**src/rtl/vga_timing_gen_if.sv**
```systemverilog
// Pixel position / colour / video bus between the timing generator and its neighbours.
interface vga_timing_gen_if;
  logic [9:0] colPos;
  logic [9:0] rowPos;
  logic       pix_en;
  logic [5:0] color_in;
  logic       hsync_n;
  logic       vsync_n;
  logic [5:0] rgb_out;
  logic       video_on;
  logic       frame_start;

  // Timing generator side
  modport master (
    output colPos, rowPos, pix_en, hsync_n, vsync_n, rgb_out, video_on, frame_start,
    input  color_in
  );

  // Pixel generator / DAC side
  modport slave (
    input  colPos, rowPos, pix_en, hsync_n, vsync_n, rgb_out, video_on, frame_start,
    output color_in
  );
endinterface

```
**src/rtl/vga_timing_gen.sv**
```systemverilog
// Raster timing generator and video output stage. Sweeps the pixel raster,
// publishes the position, samples the colour reply and drives blanked RGB
// plus active-low syncs delayed to stay aligned with the colour path.
module vga_timing_gen #(
  parameter int unsigned H_ACTIVE  = 640,
  parameter int unsigned H_FP      = 16,
  parameter int unsigned H_SYNC    = 96,
  parameter int unsigned H_BP      = 48,
  parameter int unsigned V_ACTIVE  = 480,
  parameter int unsigned V_FP      = 10,
  parameter int unsigned V_SYNC    = 2,
  parameter int unsigned V_BP      = 33,
  parameter int unsigned CLK_DIV   = 1,
  parameter int unsigned COLOR_LAT = 1
) (
  input  logic              clk,
  input  logic              rst_n,
  vga_timing_gen_if.master  vga
);

  localparam int unsigned POS_W    = 10;
  localparam int unsigned COLOR_W  = 6;
  localparam int unsigned DIV_W    = 3;
  localparam int unsigned H_TOTAL  = H_ACTIVE + H_FP + H_SYNC + H_BP;
  localparam int unsigned V_TOTAL  = V_ACTIVE + V_FP + V_SYNC + V_BP;
  localparam int unsigned HS_START = H_ACTIVE + H_FP;
  localparam int unsigned HS_END   = HS_START + H_SYNC - 1;
  localparam int unsigned VS_START = V_ACTIVE + V_FP;
  localparam int unsigned VS_END   = VS_START + V_SYNC - 1;

  logic [DIV_W-1:0]   div_cnt;
  logic               pix_en;
  logic [POS_W-1:0]   col_q;
  logic [POS_W-1:0]   row_q;
  logic               act_raw;
  logic               hs_raw;
  logic               vs_raw;
  logic [COLOR_LAT-1:0] act_q;
  logic [COLOR_LAT-1:0] hs_n_q;
  logic [COLOR_LAT-1:0] vs_n_q;
  logic [COLOR_LAT:0]   act_chain;
  logic [COLOR_LAT:0]   hs_n_chain;
  logic [COLOR_LAT:0]   vs_n_chain;
  logic [COLOR_W-1:0] rgb_q;
  logic               frame_start_q;

  // Pixel strobe: last count of the clock divider
  assign pix_en = (div_cnt == DIV_W'(CLK_DIV - 1));

  // Clock divider, wraps on the pixel strobe
  always_ff @(posedge clk or negedge rst_n) begin
    if (!rst_n) begin
      div_cnt <= '0;
    end else if (pix_en) begin
      div_cnt <= '0;
    end else begin
      div_cnt <= div_cnt + DIV_W'(1);
    end
  end

  // Raster counters; they keep running through blanking
  always_ff @(posedge clk or negedge rst_n) begin
    if (!rst_n) begin
      col_q <= '0;
      row_q <= '0;
    end else if (pix_en) begin
      if (col_q == POS_W'(H_TOTAL - 1)) begin
        col_q <= '0;
        if (row_q == POS_W'(V_TOTAL - 1)) begin
          row_q <= '0;
        end else begin
          row_q <= row_q + POS_W'(1);
        end
      end else begin
        col_q <= col_q + POS_W'(1);
      end
    end
  end

  // Undelayed region decode of the current position
  assign act_raw = (col_q < POS_W'(H_ACTIVE)) && (row_q < POS_W'(V_ACTIVE));
  assign hs_raw  = (col_q >= POS_W'(HS_START)) && (col_q <= POS_W'(HS_END));
  assign vs_raw  = (row_q >= POS_W'(VS_START)) && (row_q <= POS_W'(VS_END));

  // Bit 0 is the live decode, bit k is the k-pixel delayed copy
  assign act_chain  = {act_q, act_raw};
  assign hs_n_chain = {hs_n_q, ~hs_raw};
  assign vs_n_chain = {vs_n_q, ~vs_raw};

  // Delay line keeps syncs and video_on aligned with the colour reply
  always_ff @(posedge clk or negedge rst_n) begin
    if (!rst_n) begin
      act_q  <= '0;
      hs_n_q <= '1;
      vs_n_q <= '1;
    end else if (pix_en) begin
      act_q  <= act_chain[COLOR_LAT-1:0];
      hs_n_q <= hs_n_chain[COLOR_LAT-1:0];
      vs_n_q <= vs_n_chain[COLOR_LAT-1:0];
    end
  end

  // Blanked colour register; the stage entering the last delay slot selects visibility
  always_ff @(posedge clk or negedge rst_n) begin
    if (!rst_n) begin
      rgb_q <= '0;
    end else if (pix_en) begin
      rgb_q <= act_chain[COLOR_LAT-1] ? vga.color_in : '0;
    end
  end

  // One-clk pulse on the edge that returns the raster to (0,0)
  always_ff @(posedge clk or negedge rst_n) begin
    if (!rst_n) begin
      frame_start_q <= 1'b0;
    end else begin
      frame_start_q <= pix_en && (col_q == POS_W'(H_TOTAL - 1)) &&
                       (row_q == POS_W'(V_TOTAL - 1));
    end
  end

  assign vga.colPos      = col_q;
  assign vga.rowPos      = row_q;
  assign vga.pix_en      = pix_en;
  assign vga.hsync_n     = hs_n_chain[COLOR_LAT];
  assign vga.vsync_n     = vs_n_chain[COLOR_LAT];
  assign vga.video_on    = act_chain[COLOR_LAT];
  assign vga.rgb_out     = rgb_q;
  assign vga.frame_start = frame_start_q;

endmodule
```
**src/flat_wrapper.sv**
```systemverilog
// flat-port wrapper written by rule: the top's interface ports become plain ports
module vga_timing_gen_flat 
#(
  parameter int unsigned H_ACTIVE  = 640,
  parameter int unsigned H_FP      = 16,
  parameter int unsigned H_SYNC    = 96,
  parameter int unsigned H_BP      = 48,
  parameter int unsigned V_ACTIVE  = 480,
  parameter int unsigned V_FP      = 10,
  parameter int unsigned V_SYNC    = 2,
  parameter int unsigned V_BP      = 33,
  parameter int unsigned CLK_DIV   = 1,
  parameter int unsigned COLOR_LAT = 1
)
  (clk, rst_n, vga_colPos, vga_rowPos, vga_pix_en, vga_hsync_n, vga_vsync_n, vga_rgb_out, vga_video_on, vga_frame_start, vga_color_in);
  vga_timing_gen_if vga_i ();
  input  logic clk;
  input  logic rst_n;
  output wire logic [$bits(vga_i.colPos)-1:0] vga_colPos;
  output wire logic [$bits(vga_i.rowPos)-1:0] vga_rowPos;
  output wire logic [$bits(vga_i.pix_en)-1:0] vga_pix_en;
  output wire logic [$bits(vga_i.hsync_n)-1:0] vga_hsync_n;
  output wire logic [$bits(vga_i.vsync_n)-1:0] vga_vsync_n;
  output wire logic [$bits(vga_i.rgb_out)-1:0] vga_rgb_out;
  output wire logic [$bits(vga_i.video_on)-1:0] vga_video_on;
  output wire logic [$bits(vga_i.frame_start)-1:0] vga_frame_start;
  input wire logic [$bits(vga_i.color_in)-1:0] vga_color_in;
  assign vga_colPos = vga_i.colPos;
  assign vga_rowPos = vga_i.rowPos;
  assign vga_pix_en = vga_i.pix_en;
  assign vga_hsync_n = vga_i.hsync_n;
  assign vga_vsync_n = vga_i.vsync_n;
  assign vga_rgb_out = vga_i.rgb_out;
  assign vga_video_on = vga_i.video_on;
  assign vga_frame_start = vga_i.frame_start;
  assign vga_i.color_in = vga_color_in;
  vga_timing_gen #(.H_ACTIVE(H_ACTIVE), .H_FP(H_FP), .H_SYNC(H_SYNC), .H_BP(H_BP), .V_ACTIVE(V_ACTIVE), .V_FP(V_FP), .V_SYNC(V_SYNC), .V_BP(V_BP), .CLK_DIV(CLK_DIV), .COLOR_LAT(COLOR_LAT)) u_core (.clk(clk), .rst_n(rst_n), .vga(vga_i));
endmodule
```
**config.mk**
```make
export PLATFORM = ihp-sg13g2
export DESIGN_NAME = vga_timing_gen_flat
export DESIGN_NICKNAME = d
export VERILOG_FILES = /design/src/rtl/vga_timing_gen_if.sv /design/src/rtl/vga_timing_gen.sv /design/src/flat_wrapper.sv
export SDC_FILE = /design/constraint.sdc
export NUM_CORES = 1
export LEC_CHECK = 0
export BUFFER_PORTS_ARGS = -buffer_cell sg13g2_buf_2
export CAP_MARGIN = 10
export CORE_MARGIN = 22
export CORE_UTILIZATION = 53
export DETAILED_ROUTE_END_ITERATION = 16
export GPL_ROUTABILITY_DRIVEN = 0
export PLACE_DENSITY = 0.81
export SKIP_LAST_GASP = 1
export SYNTH_ARGS = -nofsm -noshare
export SYNTH_HDL_FRONTEND = slang
export SYNTH_SLANG_ARGS = --single-unit
```
**constraint.sdc**
```tcl
create_clock -name clk -period 1.9 [get_ports clk]
set_clock_uncertainty 0.2 [all_clocks]
set_input_delay 0.19 -clock clk [delete_from_list [all_inputs] [get_ports clk]]
set_output_delay 0.19 -clock clk [all_outputs]
set_load 0.1 [all_outputs]
```
==> flow_metrics.env, run 1 <==
export IMPL_slew_viol_final=0
export IMPL_clock_path_buffers=2
export IMPL_drtPass1Iterations=4
export IMPL_wl_metal4_um=172
export IMPL_p_int_mw=1.13
export IMPL_port_buffers=38
export IMPL_grt_usage_pct=6.12
export IMPL_finalCritPeriodShare_pct=81.6
export IMPL_postSynthNetCount=153
export IMPL_wire_per_inst_um=26.6
export IMPL_max_freq_mhz=645
export IMPL_grt_ovfl_total=0
export IMPL_htree_levels=3
export IMPL_clkPwrFrac_pct=26.4
export IMPL_cts_buffers_inserted=9
export IMPL_period_needed_ps=1550
export IMPL_regArea_um2=1620
export IMPL_ir_worst_vdd_v=0.00283
export IMPL_postRouteAntennaNets=0
export IMPL_start_util_pct=55.9
export IMPL_synth_area_top_cells="dfrbpq_1, xnor2_1, nand2_1, nand3_1, o21ai_1"
export IMPL_clk_latency_ps=220
export IMPL_finalSetupTns_ps=0
export IMPL_crit_type="register to register"
export IMPL_crit_chain="nand4_1 > or3_2 > nor3_2 > nand4_1 > xnor2_1"
export IMPL_power_switching_mw=0.210
export IMPL_synth_cell_types=27
export IMPL_n_fill_cell=221
export IMPL_antenna_found_initial=0
export IMPL_grt_pass1_vias=1315
export IMPL_sequentialPowerShare_pct=69.5
export IMPL_drt_iter0_markers=108
export IMPL_cp_top_family="simple AND/OR/NAND/NOR gates"
export IMPL_rsz0062_at_grt="no"
export IMPL_power_density_nw_per_um2=396
export IMPL_clk_pin_slew_worst_paths_ps=40
export IMPL_drive_gt1_share_pct=25.1
export IMPL_final_cell_mix="buf_2, dfrbpq_1, inv_1"
export IMPL_synth_top_area_share_pct=59.4
export IMPL_hp_class="register to register"
export IMPL_synth_ff_type="dfrbpq_1"
export IMPL_fin_area_um2=3390
export IMPL_drc=0
export IMPL_combPwrFrac_pct=4.1
export IMPL_row_count=18
export IMPL_cap_violations=0
export IMPL_final_setup_viol_count=0
export IMPL_drt_metal2_wl_um=3200
export IMPL_antenna_cells=0
export IMPL_fp_dieH_um=116
export IMPL_num_vias=1280
export IMPL_hold_viol=0
export IMPL_dp_hpwl_um=4200
export IMPL_endpoint_kind="register"
export IMPL_metal3WireLength_um=2240
export IMPL_core_area_um2=4870
export IMPL_drv_fanout=0
export IMPL_die_area_um2=13400
export IMPL_cpMaxStageDelayCell="nand4_1"
export IMPL_syn_area_um2=2720
export IMPL_critPathArrivalTime_ps=1450
export IMPL_status="complete, no violations"
export IMPL_wl_um=5610
export IMPL_yosysTopAreaCell="dfrbpq_1"
export IMPL_ys_seq_elements=33
export IMPL_syn_area_per_cell_um2=18.8
export IMPL_startpoint_type="register"
export IMPL_critPathMaxFanout=6
export IMPL_cts_tree="built"
export IMPL_grt_first_pass_wirelength_um=8990
export IMPL_cpMostUsedCell="nand4_1"
export IMPL_slowest_delay_ps=270
export IMPL_final_common_cell="buf_2"
export IMPL_ys_seq_area_share_pct=59.4
export IMPL_nWellTaps=0
export IMPL_worst_path_buf_inv=0
export IMPL_cts_sinks=33
export IMPL_grt_max_degree=9
export IMPL_multiInputGateArea_um2=1010
export IMPL_syn2layout_area_growth_pct=24.4
export IMPL_die_w_um=116
export IMPL_nets=214
export IMPL_yosysWarnings=1
export IMPL_worstPathRequired_ps=1800
export IMPL_ioPinCount=39
export IMPL_final_core_util_pct=69.6
export IMPL_viasPerCell=6.07
export IMPL_dpl_cell_area_um2=3100
export IMPL_relSlewSlack_pct=87.6
export IMPL_tightest_slew_ps=311
export IMPL_netlist_instances=145
export IMPL_cts_root_buffer="buf_4"
export IMPL_p_leak_nw=114
export IMPL_swShare_pct=15.7
## cells in the mapped netlist (2+ instances only)
master    number
and2_1         3
dfrbpq_1      33
nor4_1         6
nand4_1        5
and3_1         3
a21oi_1        6
xor2_1         2
inv_1         13
nand2_1       13
nor2_1         4
nand3_1       10
nor3_1         2
nor3_2         2
a22oi_1        7
xnor2_1       14
o21ai_1        9
nand2b_1       3
## final timing paths
path | start | end | slack (ps) | cells after the start
max | u_core.vga.colPos[0] | u_core.vga.rowPos[8] | 350 | 5
min | u_core.div_cnt[2] | u_core.div_cnt[2] | 100 | 1
max reg2reg | u_core.vga.colPos[0] | u_core.vga.rowPos[8] | 350 | 5
min reg2reg | u_core.div_cnt[2] | u_core.div_cnt[2] | 100 | 1
max in group asynchronous | rst_n | u_core.vga.colPos[5] | 680 | 4
min in group asynchronous | rst_n | u_core.div_cnt[2] | 370 | 2
## metrics by stage
| step | power [mW] | hold WS, ps | std cells | worst slack [ps] |
|---|---|---|---|---|
| final | 1.34 | 96.7 | 211 | 350 |
| after global placement | 0.985 | 70.1 | 188 | 451 |
| after global routing | 1.38 | 117 | 211 | 270 |
| after CTS | 1.35 | 96.0 | 211 | 348 |
| after floorplan | 0.965 | 57.6 | 145 | 123 |
| after detailed placement | 0.987 | 81.7 | 188 | 377 |
## per-layer routing
metal | up-vias | part of all wire [%] | global-route usage (%)
Metal2 | 586 | 57 | 16.3
Metal3 | 32 | 40 | 8.93
Metal5 | - | 0 | 0
Metal1 | 662 | - | -
Metal4 | 0 | 3.1 | 0.280
## registers in the layout, summed over array words and instances (netlist names)
name and flops:
u_core.vga.colPos 10, u_core.vga.rowPos 10, u_core.vga.rgb_out 6, u_core.div_cnt 3, u_core.vga.frame_start 1, u_core.vga.hsync_n 1
u_core.vga.video_on 1, u_core.vga.vsync_n 1
## cell type report
| type | count | area share [%] |
|---|---|---|
| Sequential cell | 33 | 47.7 |
| Multi-Input combinational cell | 96 | 29.8 |
| Timing Repair Buffer | 52 | 15.1 |
| Clock buffer | 9 | 3.86 |
| Inverter | 14 | 2.30 |
| Clock inverter | 7 | 1.13 |
## power by group through the flow
stage	Clock, mW	Sequential [mW]	Combinational (mW)
3_5_place_dp	0	0.941	0.0461
3_3_place_gp	0	0.940	0.0445
5_1_grt	0.392	0.930	0.0581
4_1_cts	0.361	0.931	0.0549
2_1_floorplan	0	0.963	0.00254
6_report	0.354	0.931	0.0550
## cell families (layout without fill, tap and decap cells)
logic type                after synthesis  after routing  share of synthesized area (%)
DFF                                    33             33                           59.4
AOI/OAI and AO/OA                      24             24                           8.79
and+or+nand+nor                        56             56                           19.8
xor gates and xnor gates               16             16                           8.53
buffers and inverters                  16             82                           3.47
## what timing repair did
action,in CTS,in global routing
resized for setup,0,0
endpoints found under the setup margin,0,0
setup buffers,0,0
hold buffers,7,0
hold endpoints to repair,10,0
No activity file was read; power rests on OpenSTA's default activity.
==> inputs of run 2 (changes only) <==
--- a/config.mk
+++ b/config.mk
@@ -8,10 +8,10 @@
 export BUFFER_PORTS_ARGS = -buffer_cell sg13g2_buf_2
 export CAP_MARGIN = 10
 export CORE_MARGIN = 22
-export CORE_UTILIZATION = 53
+export CORE_UTILIZATION = 48
 export DETAILED_ROUTE_END_ITERATION = 16
 export GPL_ROUTABILITY_DRIVEN = 0
-export PLACE_DENSITY = 0.81
+export PLACE_DENSITY = 0.77
 export SKIP_LAST_GASP = 1
 export SYNTH_ARGS = -nofsm -noshare
 export SYNTH_HDL_FRONTEND = slang
==> constraint.sdc (replaced) <==
create_clock -name clk -period 1.3 [get_ports clk]
set_clock_uncertainty 0.2 [all_clocks]
set_input_delay 0.13 -clock clk [delete_from_list [all_inputs] [get_ports clk]]
set_output_delay 0.13 -clock clk [all_outputs]
set_load 0.1 [all_outputs]
==> run 2 against run 1 <==
Effect of this change: sequential share of layout area decreased by 3.1 points; count of clock-buffer cells in the layout unchanged; first-iteration DRC count increased by 2.8%; worst setup slack got worse by 340 ps; total power increased by 47%; clock power increased by 48%; wire length increased by 1.9%.
==> flow_metrics.env, run 2 (synthesized netlist as in run 1, its figures left out) <==
export IMPL_fp_dieH_um=119
export IMPL_cts_buffers_inserted=9
export IMPL_grt_pass1_vias=1394
export IMPL_final_cell_mix="buf_2, buf_1, dfrbpq_2"
export IMPL_hp_class="register to register"
export IMPL_drv_fanout=0
export IMPL_clock_path_buffers=2
export IMPL_nWellTaps=0
export IMPL_worstPathRequired_ps=1200
export IMPL_wl_metal4_um=93
export IMPL_critPathMaxFanout=3
export IMPL_worst_path_buf_inv=1
export IMPL_ir_worst_vdd_v=0.00718
export IMPL_timing_rr_end="u_core.vga.rowPos[6]"
export IMPL_finalSetupTns_ps=0
export IMPL_period_needed_ps=1290
export IMPL_reg2reg_from="u_core.vga.colPos[3]"
export IMPL_cts_sinks=33
export IMPL_relSlewSlack_pct=88.4
export IMPL_slowest_delay_ps=230
export IMPL_drt_iter0_markers=111
export IMPL_r2r_cells=6
export IMPL_cts_root_buffer="buf_4"
export IMPL_start_util_pct=50.6
export IMPL_grt_ovfl_total=0
export IMPL_drive_gt1_share_pct=35.3
export IMPL_row_count=19
export IMPL_crit_type="register to register"
export IMPL_power_mw=1.97
export IMPL_finalCritPeriodShare_pct=99.0
export IMPL_clk_latency_ps=220
export IMPL_dpl_cell_area_um2=3290
export IMPL_cpMaxStageDelayCell="or3_2"
export IMPL_nets=241
export IMPL_htree_levels=3
export IMPL_drtPass1Iterations=4
export IMPL_die_area_um2=14200
export IMPL_status="complete, no violations"
export IMPL_postRouteAntennaNets=0
export IMPL_cp_top_family="simple AND/OR/NAND/NOR gates"
export IMPL_drt_metal2_wl_um=3230
export IMPL_min_path_cells=1
export IMPL_syn2layout_area_growth_pct=36.3
export IMPL_power_density_nw_per_um2=531
export IMPL_tightest_slew_ps=290
export IMPL_ioPinCount=39
export IMPL_fin_area_um2=3710
export IMPL_p_leak_nw=132
export IMPL_core_area_um2=5380
export IMPL_fin_hold_ws_ps=89.4
export IMPL_holdCritStartpoint="u_core.div_cnt[2]"
export IMPL_hold_viol=0
export IMPL_final_common_cell="buf_2"
export IMPL_critPathArrivalTime_ps=1190
export IMPL_metal3WireLength_um=2400
export IMPL_grt_max_degree=9
export IMPL_final_core_util_pct=69.0
export IMPL_crit_chain="nand4_1 > or3_2 > nor3_2 > buf_2 > nand2_2 > xnor2_1"
export IMPL_slew_viol_final=0
export IMPL_endpoint_kind="register"
export IMPL_die_w_um=119
export IMPL_max_freq_mhz=777
export IMPL_wire_per_inst_um=24.0
export IMPL_num_vias=1385
export IMPL_startpoint_type="register"
export IMPL_viasPerCell=5.82
export IMPL_antenna_cells=0
export IMPL_wl_um=5720
export IMPL_dp_hpwl_um=4350
export IMPL_grt_first_pass_wirelength_um=8760
export IMPL_port_buffers=38
export IMPL_holdPathEnd="u_core.div_cnt[2]"
export IMPL_clk_pin_slew_worst_paths_ps=40
export IMPL_reg2reg_slack_ps=10
export IMPL_rsz0062_at_grt="yes"
export IMPL_cap_violations=0
export IMPL_drc=0
export IMPL_n_fill_cell=249
export IMPL_grt_usage_pct=5.64
export IMPL_antenna_found_initial=0
export IMPL_cts_tree="built"
export IMPL_final_setup_viol_count=0
## run 2: cell types whose count changed in the layout (fill, tap and decap cells not counted), sizes merged
cell / change
buf: +27
## run 2: repair_timing
item,CTS,global route
setup buffers,1,5
resized for setup,5,10
hold buffers,7,0
hold endpoints to repair,8,0
setup endpoints to repair,2,21
pin swaps,3,6
## run 2: worst max-delay path by stage
stage	startpoint	to	slack, ps	cells after the start
finish	u_core.vga.colPos[3]	u_core.vga.rowPos[6]	10	6
floorplan	u_core.vga.colPos[1]	u_core.vga.rowPos[8]	-240	5
global route	u_core.div_cnt[0]	u_core.vga.rowPos[9]	-50	7
global placement	u_core.vga.colPos[8]	u_core.vga.rowPos[4]	30	6
CTS	u_core.vga.colPos[8]	u_core.vga.rowPos[4]	8	6
detailed placement	u_core.div_cnt[2]	u_core.vga.rowPos[6]	-7	6
## run 2: worst reg2reg max path, delay by kind of cell (launching register included)
kind | cells | stage delay (ps)
xor+xnor | 1 | 80
flops | 1 | 190
simple gates | 4 | 560
buf+inv | 1 | 130
## run 2: area by class of cell
| type | instances | area, um2 | area share, % |
|---|---|---|---|
| Inverter | 14 | 81.6 | 2.20 |
| Clock buffer | 9 | 131 | 3.52 |
| Timing Repair Buffer | 79 | 758 | 20.5 |
| Clock inverter | 7 | 38.1 | 1.03 |
| Multi-Input combinational cell | 96 | 1050 | 28.2 |
| Sequential cell | 33 | 1650 | 44.6 |
## run 2: per-stage QoR
stage,instances,setup slack [ps]
floorplan,145,-238
CTS,233,8.06
global route,238,-47.9
finish,238,13.2
global placement,209,31.7
detailed placement,209,-7.05
## run 2: routing by layer
metal   vias to the layer above  GRT usage, %  share of wire, %
Metal1                      711             -                 -
Metal2                      646          15.1                56
Metal3                       28          8.35                42
Metal4                        0             0               1.6
Metal5                        -             0                 0
## run 2: power by group
group | internal (mW) | switching (mW)
combinational | 0.0263 | 0.0541
sequential | 1.36 | 0.00297
clock | 0.270 | 0.255
total | 1.66 | 0.312
==> inputs of run 3 (changes only) <==
--- a/config.mk
+++ b/config.mk
@@ -7,11 +7,13 @@
 export LEC_CHECK = 0
 export BUFFER_PORTS_ARGS = -buffer_cell sg13g2_buf_2
 export CAP_MARGIN = 10
+export CELL_PAD_IN_SITES_DETAIL_PLACEMENT = 1
+export CELL_PAD_IN_SITES_GLOBAL_PLACEMENT = 1
 export CORE_MARGIN = 22
-export CORE_UTILIZATION = 48
+export CORE_UTILIZATION = 38
 export DETAILED_ROUTE_END_ITERATION = 16
 export GPL_ROUTABILITY_DRIVEN = 0
-export PLACE_DENSITY = 0.77
+export PLACE_DENSITY_LB_ADDON = 0.1
 export SKIP_LAST_GASP = 1
 export SYNTH_ARGS = -nofsm -noshare
 export SYNTH_HDL_FRONTEND = slang
==> run 3 against run 2 <==
Effect of this change: the run now ends with setup timing unresolved; total power is 0.34% higher; register-to-register slack worse by 20 ps; flip-flop and latch count is the same; count of clock-buffer cells in the layout unchanged; via count down 2.1%; sequential power hardly changed; core utilization fell by 15 points; combinational power rose by 4.1%; critical path type unchanged; largest cell class unchanged; highest routed layer unchanged.
==> flow_metrics.env, run 3 (synthesized netlist as in run 1, its figures left out) <==
export IMPL_status="finished with violations"
export IMPL_violations="setup timing"
export IMPL_crit_chain="or3_1 > or3_2 > nor3_2 > buf_2 > buf_1 > xor2_1"
export IMPL_grt_max_degree=9
export IMPL_drv_fanout=0
export IMPL_cap_violations=0
export IMPL_power_density_nw_per_um2=521
export IMPL_fin_area_um2=3790
export IMPL_die_area_um2=16500
export IMPL_place_ws_ps=-2.34
export IMPL_viasPerCell=5.51
export IMPL_grt_ovfl_total=0
export IMPL_grt_pass1_vias=1485
export IMPL_cts_tree="built"
export IMPL_drive_gt1_share_pct=37.4
export IMPL_slowest_delay_ps=210
export IMPL_endpoint_kind="register"
export IMPL_final_cell_mix="buf_2, buf_1, inv_1, dfrbpq_2, xnor2_1"
export IMPL_tightest_slew_ps=347
export IMPL_power_mw=1.98
export IMPL_p_leak_nw=202
export IMPL_rsz0062_at_grt="yes"
export IMPL_clock_path_buffers=2
export IMPL_max_freq_mhz=766
export IMPL_ioPinCount=39
export IMPL_clk_pin_slew_worst_paths_ps=40
export IMPL_grt_usage_pct=5.50
export IMPL_drtPass1Iterations=4
export IMPL_worstPathRequired_ps=1200
export IMPL_fp_dieH_um=129
export IMPL_cts_root_buffer="buf_4"
export IMPL_num_vias=1356
export IMPL_syn2layout_area_growth_pct=39.3
export IMPL_cts_buffers_inserted=9
export IMPL_postRouteAntennaNets=0
export IMPL_dp_hpwl_um=4720
export IMPL_startpoint_type="register"
export IMPL_dpl_cell_area_um2=3370
export IMPL_drt_iter0_markers=81
export IMPL_relSlewSlack_pct=86.2
export IMPL_final_setup_viol_count=1
export IMPL_critPathArrivalTime_ps=1210
export IMPL_crit_type="register to register"
export IMPL_wl_um=6270
export IMPL_cts_sinks=33
export IMPL_hp_class="register to register"
export IMPL_core_area_um2=7030
export IMPL_finalCritPeriodShare_pct=100
export IMPL_n_fill_cell=469
export IMPL_clk_latency_ps=220
export IMPL_die_w_um=129
export IMPL_htree_levels=3
export IMPL_ir_worst_vdd_v=0.00396
export IMPL_row_count=22
export IMPL_nWellTaps=0
export IMPL_grt_first_pass_wirelength_um=9740
export IMPL_antenna_cells=0
export IMPL_cpMaxStageDelayCell="or3_2"
export IMPL_setup_ws_ps=-5.66
export IMPL_wire_per_inst_um=25.5
export IMPL_drc=0
export IMPL_slew_viol_final=0
export IMPL_nets=249
export IMPL_period_needed_ps=1310
export IMPL_final_common_cell="buf_2"
export IMPL_start_util_pct=38.7
export IMPL_antenna_found_initial=0
export IMPL_port_buffers=38
export IMPL_hold_viol=0
export IMPL_critPathMaxFanout=3
==> run 3: final timing paths <==
check | from | to | slack, ps | depth (start not counted)
worst max-delay path | u_core.div_cnt[2] | u_core.vga.rowPos[5] | -6 | 6
worst min-delay path | u_core.vga.rowPos[8] | u_core.vga.rowPos[8] | 90 | 1
worst max register to register | u_core.div_cnt[2] | u_core.vga.rowPos[5] | -6 | 6
worst min register to register | u_core.vga.rowPos[8] | u_core.vga.rowPos[8] | 90 | 1
max in group asynchronous | rst_n | u_core.vga.colPos[6] | 270 | 4
min in group asynchronous | rst_n | u_core.vga.rowPos[3] | 320 | 2
==> run 3: area by class of cell <==
| type | count | area, um2 | share of cell area (%) |
|---|---|---|---|
| multi-input combinational | 96 | 1060 | 28.0 |
| timing repair buffer | 87 | 826 | 21.8 |
| clock buffer | 9 | 131 | 3.45 |
| inverter | 14 | 81.6 | 2.15 |
| sequential | 33 | 1650 | 43.6 |
| clock inverter | 7 | 38.1 | 1.01 |
==> run 3: metal layers <==
metal	vias up	GRT usage, %	wire, um
Metal5	-	0	0
Metal3	10	8.15	2670
Metal4	0	0	36
Metal2	617	14.7	3560
Metal1	729	-	-
==> run 3: stage by stage <==
stage,setup TNS (ps),util [%],std cells,hold slack (ps)
2_1_floorplan,-1620,-,145,27.0
3_3_place_gp,0,48.0,215,71.0
3_5_place_dp,-2.34,48.0,215,85.0
4_1_cts,-17.0,52.0,238,96.7
5_1_grt,-623,54.0,246,114
6_report,-5.66,54.0,246,94.0
==> run 3: power breakdown <==
| group | switching (mW) | internal [mW] |
|---|---|---|
| clock | 0.258 | 0.269 |
| sequential | 0.00289 | 1.36 |
| combinational | 0.0546 | 0.0290 |
| total | 0.316 | 1.66 |
==> run 3: critical path, delay by kind of cell (launching register included) <==
| kind | cells | cell delay, ps |
|---|---|---|
| buffers and inverters | 2 | 190 |
| DFF | 1 | 190 |
| xor gates and xnor gates | 1 | 90 |
| and+or+nand+nor | 3 | 500 |
==> run 3: timing repair <==
action | in CTS | in global routing
endpoints found under the setup margin | 2 | 13
hold endpoints to repair | 12 | 0
hold buffers | 7 | 0
resized for setup | 1 | 15
setup buffers | 0 | 8
pin swaps | 0 | 10
